$ cat config.mk
export PLATFORM = asap7
export DESIGN_NAME = bitonic_merge_pipe
export DESIGN_NICKNAME = d
export VERILOG_FILES = /design/src/rtl/bitonic_merge_pipe_pkg.sv /design/src/rtl/bitonic_cas_cell.sv /design/src/rtl/bitonic_merge_pipe.sv
export SDC_FILE = /design/constraint.sdc
export NUM_CORES = 2
export LEC_CHECK = 0
export BUFFER_PORTS_ARGS = -buffer_cell BUFx3_ASAP7_75t_R
export CORE_AREA = 2.5 2.5 27.9 53.4
export CORNER = BC
export DETAILED_ROUTE_END_ITERATION = 8
export DIE_AREA = 0 0 30.4 55.9
export PLACE_DENSITY_LB_ADDON = 0.15
export SYNTH_ARGS = -nofsm -noshare
export SYNTH_HDL_FRONTEND = slang
export SYNTH_SLANG_ARGS = --single-unit
$ cat constraint.sdc
# times in ps, capacitances in fF
create_clock -name clk -period 272 [get_ports clk]
set_clock_uncertainty 10 [all_clocks]
set_input_delay 40.8 -clock clk [delete_from_list [all_inputs] [get_ports clk]]
set_output_delay 40.8 -clock clk [all_outputs]
set_load 1 [all_outputs]
$ cat src/rtl/bitonic_merge_pipe_pkg.sv
// bitonic_merge_pipe_pkg: shared limits and index helpers for the bitonic merge pipeline
package bitonic_merge_pipe_pkg;

   localparam int LOG_MIN = 1;
   localparam int LOG_MAX = 6;

   function automatic bit log_ok(input int lg);
      return (lg >= LOG_MIN) && (lg <= LOG_MAX);
   endfunction

   // lower entry of compare pair p when partners sit 2**b apart (bit b of the index is clear)
   function automatic int pair_lo(input int p, input int b);
      return ((p >> b) << (b + 1)) | (p & ((1 << b) - 1));
   endfunction

endpackage

$ cat src/rtl/bitonic_cas_cell.sv
// bitonic_cas_cell: combinational compare-exchange of one key/label pair, ties never swap
module bitonic_cas_cell #(
   parameter int DATA_WIDTH  = 8,
   parameter int LABEL_WIDTH = 4,
   parameter int SIGNED      = 0
) (
   input  logic                   asc_i,
   input  logic [DATA_WIDTH-1:0]  a_key_i,
   input  logic [DATA_WIDTH-1:0]  b_key_i,
   input  logic [LABEL_WIDTH-1:0] a_lab_i,
   input  logic [LABEL_WIDTH-1:0] b_lab_i,
   output logic [DATA_WIDTH-1:0]  a_key_o,
   output logic [DATA_WIDTH-1:0]  b_key_o,
   output logic [LABEL_WIDTH-1:0] a_lab_o,
   output logic [LABEL_WIDTH-1:0] b_lab_o
);

   logic gt, lt, swap;

   // strict compares only, so equal keys keep their labels in place
   always_comb begin
      gt      = (SIGNED != 0) ? ($signed(a_key_i) > $signed(b_key_i)) : (a_key_i > b_key_i);
      lt      = (SIGNED != 0) ? ($signed(a_key_i) < $signed(b_key_i)) : (a_key_i < b_key_i);
      swap    = asc_i ? gt : lt;
      a_key_o = swap ? b_key_i : a_key_i;
      b_key_o = swap ? a_key_i : b_key_i;
      a_lab_o = swap ? b_lab_i : a_lab_i;
      b_lab_o = swap ? a_lab_i : b_lab_i;
   end

endmodule

$ cat src/rtl/bitonic_merge_pipe.sv
// bitonic_merge_pipe: flow-controlled L-stage bitonic merge network with per-vector direction
module bitonic_merge_pipe
   import bitonic_merge_pipe_pkg::*;
#(
   parameter int LOG_INPUT_NUM = 4,
   parameter int DATA_WIDTH    = 8,
   parameter int LABEL_WIDTH   = 4,
   parameter int SIGNED        = 0
) (
   input  logic                                      clk,
   input  logic                                      rst,
   input  logic                                      x_valid,
   output logic                                      x_ready,
   input  logic                                      x_asc,
   input  logic [DATA_WIDTH*(1<<LOG_INPUT_NUM)-1:0]  x,
   input  logic [LABEL_WIDTH*(1<<LOG_INPUT_NUM)-1:0] x_label,
   output logic                                      y_valid,
   input  logic                                      y_ready,
   output logic                                      y_asc,
   output logic [DATA_WIDTH*(1<<LOG_INPUT_NUM)-1:0]  y,
   output logic [LABEL_WIDTH*(1<<LOG_INPUT_NUM)-1:0] y_label,
   output logic                                      busy
);

   localparam int L  = LOG_INPUT_NUM;
   localparam int N  = 1 << L;
   localparam int KW = DATA_WIDTH * N;
   localparam int LW = LABEL_WIDTH * N;

   if (!log_ok(LOG_INPUT_NUM)) begin : g_bad_log
      $error("bitonic_merge_pipe: LOG_INPUT_NUM out of range 1..6");
   end

   logic [L-1:0]         v_q, asc_q, in_v, in_asc;
   logic [L-1:0][KW-1:0] key_q, key_d, in_key;
   logic [L-1:0][LW-1:0] lab_q, lab_d, in_lab;
   logic [L:0]           en;

   // stage k is fed by the input port (k=0) or by the register of stage k-1
   always_comb begin
      in_v[0]   = x_valid;
      in_asc[0] = x_asc;
      in_key[0] = x;
      in_lab[0] = x_label;
      for (int s = 1; s < L; s++) begin
         in_v[s]   = v_q[s-1];
         in_asc[s] = asc_q[s-1];
         in_key[s] = key_q[s-1];
         in_lab[s] = lab_q[s-1];
      end
   end

   // a stage may load when it is empty or everything downstream of it will advance;
   // unrolled as a reduction so the chain has no self-referencing vector
   assign en[L] = y_ready;
   for (genvar s = 0; s < L; s++) begin : g_en
      assign en[s] = y_ready | ~(&v_q[L-1:s]);
   end

   for (genvar s = 0; s < L; s++) begin : g_stage
      for (genvar p = 0; p < N / 2; p++) begin : g_pair
         localparam int B = L - 1 - s;
         localparam int J = pair_lo(p, B);
         localparam int K = J + (1 << B);
         bitonic_cas_cell #(
            .DATA_WIDTH (DATA_WIDTH),
            .LABEL_WIDTH(LABEL_WIDTH),
            .SIGNED     (SIGNED)
         ) u_cas (
            .asc_i  (in_asc[s]),
            .a_key_i(in_key[s][DATA_WIDTH*J +: DATA_WIDTH]),
            .b_key_i(in_key[s][DATA_WIDTH*K +: DATA_WIDTH]),
            .a_lab_i(in_lab[s][LABEL_WIDTH*J +: LABEL_WIDTH]),
            .b_lab_i(in_lab[s][LABEL_WIDTH*K +: LABEL_WIDTH]),
            .a_key_o(key_d[s][DATA_WIDTH*J +: DATA_WIDTH]),
            .b_key_o(key_d[s][DATA_WIDTH*K +: DATA_WIDTH]),
            .a_lab_o(lab_d[s][LABEL_WIDTH*J +: LABEL_WIDTH]),
            .b_lab_o(lab_d[s][LABEL_WIDTH*K +: LABEL_WIDTH])
         );
      end
   end

   // stage registers: hold when disabled, which also freezes the presented output under stall
   always_ff @(posedge clk or negedge rst)
      if (!rst) begin
         v_q   <= '0;
         asc_q <= '0;
         key_q <= '0;
         lab_q <= '0;
      end else begin
         for (int s = 0; s < L; s++)
            if (en[s]) begin
               v_q[s]   <= in_v[s];
               asc_q[s] <= in_asc[s];
               key_q[s] <= key_d[s];
               lab_q[s] <= lab_d[s];
            end
      end

   assign x_ready = en[0];
   assign y_valid = v_q[L-1];
   assign y_asc   = asc_q[L-1];
   assign y       = key_q[L-1];
   assign y_label = lab_q[L-1];
   assign busy    = |v_q;

endmodule

## After elaboration in Yosys (flattened, before gate mapping)

Cells that the tools add are included.

- Register bits: 776
- Output and inout port bits: 196

- Reduce and logical (&&, ||, !) cells: 4
- Order comparisons: 64
- Bitwise logic cells: 8
- Multiplexer cells: 160

Operator list:

| kind | count |
|---|---|
| 8-bit two-way mux | 64 |
| 8-bit greater-than comparator | 32 |
| 8-bit less-than comparator | 32 |
| 4-bit two-way mux | 64 |
| 1-bit two-way mux | 32 |
| 1-bit NOT | 4 |
| 1-bit bitwise OR | 4 |
| 4-bit AND reduction | 1 |
| 4-bit OR reduction | 1 |
| 3-bit AND reduction | 1 |
| 2-bit AND reduction | 1 |

## Depth between registers and ports, before layout

- Depth after elaboration: 3
- Depth in mapped cells: 10
- Mapped depth without buffers: 7

## Modules after synthesis

A second synthesis with hierarchy kept.

- Cell total of the unflattened synthesis: 9357
- Area, all modules: 1117.280 µm²

Modules (own cells, without submodules):

| module | sequential area each (µm²) | area an instance (µm²) | instances | cells each |
|---|---|---|---|---|
| bitonic_cas_cell | 0.000 | 19.931 | 32 | 190 |
| bitonic_merge_pipe | 294.166 | 479.492 | 1 | 3277 |

## Worst setup path after synthesis

Ideal clock, no wire load.

- Kind: register to register
- Start point: register key_q (netlist bit in_key[167])
- End point: register key_q (netlist bit in_key[295])
- Setup slack: 8.3 ps
- Period minus slack after synthesis: 263.7 ps
- Data arrival time: 238.0 ps
- Setup time: 15.7 ps
- Required time: 246.3 ps
- Stages on the path, launching flop included: 9
- Cell sequence: DFFASRHQNx1 -> XNOR2x2 -> OA211x2 -> NAND2x1 -> AO221x2 -> AOI211x1 -> BUFx3 -> OA211x2 -> AOI221x1

- Longest elaborated chain between the ends: 3

RTL lines:

| element | line | RTL |
|---|---|---|
| start, declared | bitonic_merge_pipe.sv:35 | `logic [L-1:0][KW-1:0] key_q, key_d, in_key;` |
| start signal, assigned by index | bitonic_merge_pipe.sv:95 | `key_q[s] <= key_d[s];` |
| 8-bit less-than comparator or 8-bit greater-than comparator (tied branches) | bitonic_cas_cell.sv:23, bitonic_cas_cell.sv:22 |  |
| 1-bit two-way mux | bitonic_cas_cell.sv:24 | `swap = asc_i ? gt : lt;` |
| 8-bit two-way mux (*) | bitonic_cas_cell.sv:26 | `b_key_o = swap ? a_key_i : b_key_i;` |

Every way passes the cells marked *; elsewhere a longest branch is shown, timed or not.
A chain may end at the register's enable or synchronous reset.

## Worst setup path after layout

- Start point: register v_q[3]
- End point: register key_q (netlist bit in_key[273])

- Longest elaborated chain between the ends: 3

RTL lines:

| element | line | RTL |
|---|---|---|
| start, declared | bitonic_merge_pipe.sv:34 | `logic [L-1:0] v_q, asc_q, in_v, in_asc;` |
| start signal, assigned by index | bitonic_merge_pipe.sv:93 | `v_q[s] <= in_v[s];` |
| 3-bit AND reduction | bitonic_merge_pipe.sv:57 | `assign en[s] = y_ready \| ~(&v_q[L-1:s]);` |
| 1-bit NOT | bitonic_merge_pipe.sv:57 |  |
| 1-bit bitwise OR | bitonic_merge_pipe.sv:57 |  |

Every way passes these cells.

==> metrics.txt <==
Slew Limit Fails 0; Post-Syn Area 715 sq um; Lkg Pwr roughly 430 nW; DP HPWL approximately 18 mm; Fmax roughly 3600 MHz; CTS Root Cell BUFx16f; Crit path largest cell delay ~45 ps; Worst path most repeated cell BUFx6f; gpl congestion between 0.6 and 0.7; first-pass iteration count of the detailed router 5; Seq/Total Area, Yosys 41.2%; port bufs ~390; Detail Route Antenna Nets 0; Final Critical Period between 200 and 300 ps; largest net degree at the start of global routing 195; Least-Margin Pin Slew roughly 230 ps; Synth top area share between 40% and 50%; Die H ~56 microns; RSZ-0062 raised after global routing yes; starting density of the core a little under three fifths; worst slack, placed just over 0.5 ps; share of cells above drive strength 1 between 40% and 50%; CP Launch Type flip-flop; largest area contributor in the synthesized netlist DFFASRHQNx1; Worst-path clk slew 21 ps; die area roughly 1700 sq um; initial DRC count 1,753; cell depth of the worst flop-to-flop path 7; crit path DAT around 320 ps; Diodes inserted 0; # nets final between 6,000 and 7,000; critical path type flip-flop to flip-flop; PD cells roughly 30,000 nW/um^2; Syn Inst Count 4,295; DR DRC count 0; gr usage total between 10% and 20%; via count a little under 60,000; Avg WL per Cell about 3.4 microns; clk buf depth 3; wire length of the first global-routing pass 32.4 mm; syn avg cell area around 0.17 sq um; Max-slew headroom ~29%; CTS Sinks between 700 and 800; Final Power between 0.02 and 0.03 W; CTS buffer count 36; H-tree levels 2; Critical Path, Cell by Cell OR3x2 -> BUFx3 -> BUFx6f -> NOR2x2 -> BUFx6f -> BUFx4 -> AOI221x1; Final Hold Vio Count 0; crit-path max FO 47; ys flop type DFFASRHQNx1; Final Setup Violations 8; area growth from synthesis to layout 24.3%; FF-to-FF setup slack -5 ps; Placement Rows about 190; r2r startpoint v_q[3]$_DFFE_PN0P_; Critical-path top delay cell DFFASRHQNx1; Worst R2R End in_key[273]$_DFFE_PN0P_; post-synth cell types between 40 and 50; Worst-Skew Late Latency between 70 and 80 ps; Critical Path Sink Type flip-flop; failing checks setup timing; CP required about 320 ps; I/O pin count just under 400; Synth area leaders DFFASRHQNx1 (41%), AOI221x1 (17%), OA211x2 (11%); Total Routed Length between 20 and 25 mm; Via density roughly 8.5; outcome finished, violations left; worst hold path class input pin to async pin; max cap viols 0; peak supply drop ~12 mV; Ys Warns 1; Die X 30.4 microns; final worst setup slack -4.99 ps; vias in the first global route between 50,000 and 60,000; final period utilization 102%; register bit total from synthesis slightly below 800; CTS tree done; core footprint about 1300 sq um; grt ovf 0; async set-reset flop share out of synthesis 100%
[power by group]
| part | internal (W) | leakage, nW | switching [W] |
|---|---|---|---|
| sequential | 0.00693 | 94.9 | 0.00208 |
| combinational | 0.00670 | 319 | 0.00717 |
| clock | 0.00206 | 19.8 | 0.00154 |
| total | 0.0157 | 433 | 0.0108 |
[state kept, by name, indices dropped and copies added (netlist names)]
signal   cells
v_q          4
y_label     64
in_key     384
in_lab     192
asc_q        4
y          128
[critical path: cells and delay by family, from the launching register on]
kind / cells / cell delay [ps]
buffers and inverters: 4 / 101
and+or+nand+nor: 2 / 52
DFF: 1 / 45
AOI/OAI and AO/OA: 1 / 26
[layout by cell type, fill, tap and decap left out, types with 111 or more instances in the layout]
cell type,instances
AOI22x1,169
XNOR2x2,165
TIEHIx1,776
AOI221x1,604
OA211x2,660
INVx1,565
NAND2x1,218
BUFx6f,111
OA21x2,198
BUFx2,607
DFFASRHQNx1,776
BUFx3,843
[synth_stat cells (2+ instances only)]
library cell and number:
AND2x2 32, AND4x1 36, OR3x1 20, BUFx3 61, AO21x1 15, OAI22x1 2
OAI21x1 7, OR5x1 8, OA22x2 31, AO221x1 59, MAJx2 3, AOI211x1 32
AND3x1 74, BUFx2 252, AO211x2 12, XNOR2x2 165, AO22x1 32, AOI21x1 34
INVx1 565, AO221x2 11, OA211x2 660, OA31x2 8, XOR2x2 53, BUFx4f 65
AO32x1 7, NOR3x2 24, OR2x2 10, OA21x2 198, AOI221x1 604, NOR2x1 35
AOI22x1 169, OR4x1 8, NAND2x1 218, BUFx6f 2, DFFASRHQNx1 776
[area by class of cell]
type / instances / area [sq um]
clock buffers: 53 / 18.6
clock inverters: 10 / 1.85
fillers: 6467 / 390
inverters: 566 / 24.8
multi-input cells: 2571 / 364
flip-flops and latches: 776 / 294
well taps: 468 / 13.6
tie cells: 776 / 33.9
repair buffers: 1574 / 137
[cells by family (layout without fill, tap and decap cells)]
logic type                 Yosys count  in the layout  synth area share, %
adders and majority gates            3              3               0.0551
AOI/OAI and AO/OA                 1882           1882                 39.4
and+or+nand+nor                    468            468                 6.56
DFF                                776            776                 41.2
other                                1            776              0.00612
xor gates and xnor gates           218            218                 4.89
buffers and inverters              947           2203                 7.91
[metal layers]
| metal | wire length (microns) | vias to the layer above | global-route usage [%] |
|---|---|---|---|
| M7 | 77 | - | 0.418 |
| M6 | 4 | 18 | 0.00361 |
| M2 | 5860 | 32400 | 28.2 |
| M3 | 12200 | 4891 | 34.6 |
| M5 | 1930 | 23 | 7.98 |
| M1 | - | 19600 | - |
| M4 | 2860 | 747 | 3.88 |
[stage by stage]
stage	utilization, %	std cells	cell area [sq um]	hold WS (ps)	setup TNS [ps]
after CTS	69.2	6772	885	0.0285	-7.57
after detailed placement	64.1	6100	820	32.2	0
after global routing	69.5	6794	889	3.47	-13.6
after global placement	64.1	6100	820	31.8	0
final	69.5	6794	889	3.28	-12.7
after floorplan	-	5070	749	13.9	0
[how the worst max path moves through the flow]
stage / depth (start not counted) / from / end
after detailed placement: 9 / x[79] / in_key[143]$_DFFE_PN0P_
after global placement: 9 / x[79] / in_key[139]$_DFFE_PN0P_
after CTS: 6 / v_q[3]$_DFFE_PN0P_ / x_ready
after floorplan: 8 / in_key[167]$_DFFE_PN0P_ / in_key[295]$_DFFE_PN0P_
final: 7 / v_q[3]$_DFFE_PN0P_ / in_key[273]$_DFFE_PN0P_
after global routing: 6 / v_q[3]$_DFFE_PN0P_ / x_ready
[what timing repair did]
item | in CTS | in global routing
hold buffers | 602 | 0
endpoints found under the setup margin | 1 | 353
cloned | 1 | 5
gates resized for setup | 6 | 25
hold endpoints to repair | 417 | 0
setup buffers | 6 | 18
pin swaps | 1 | 30
Note: power is estimated with default switching activity, not from simulation.
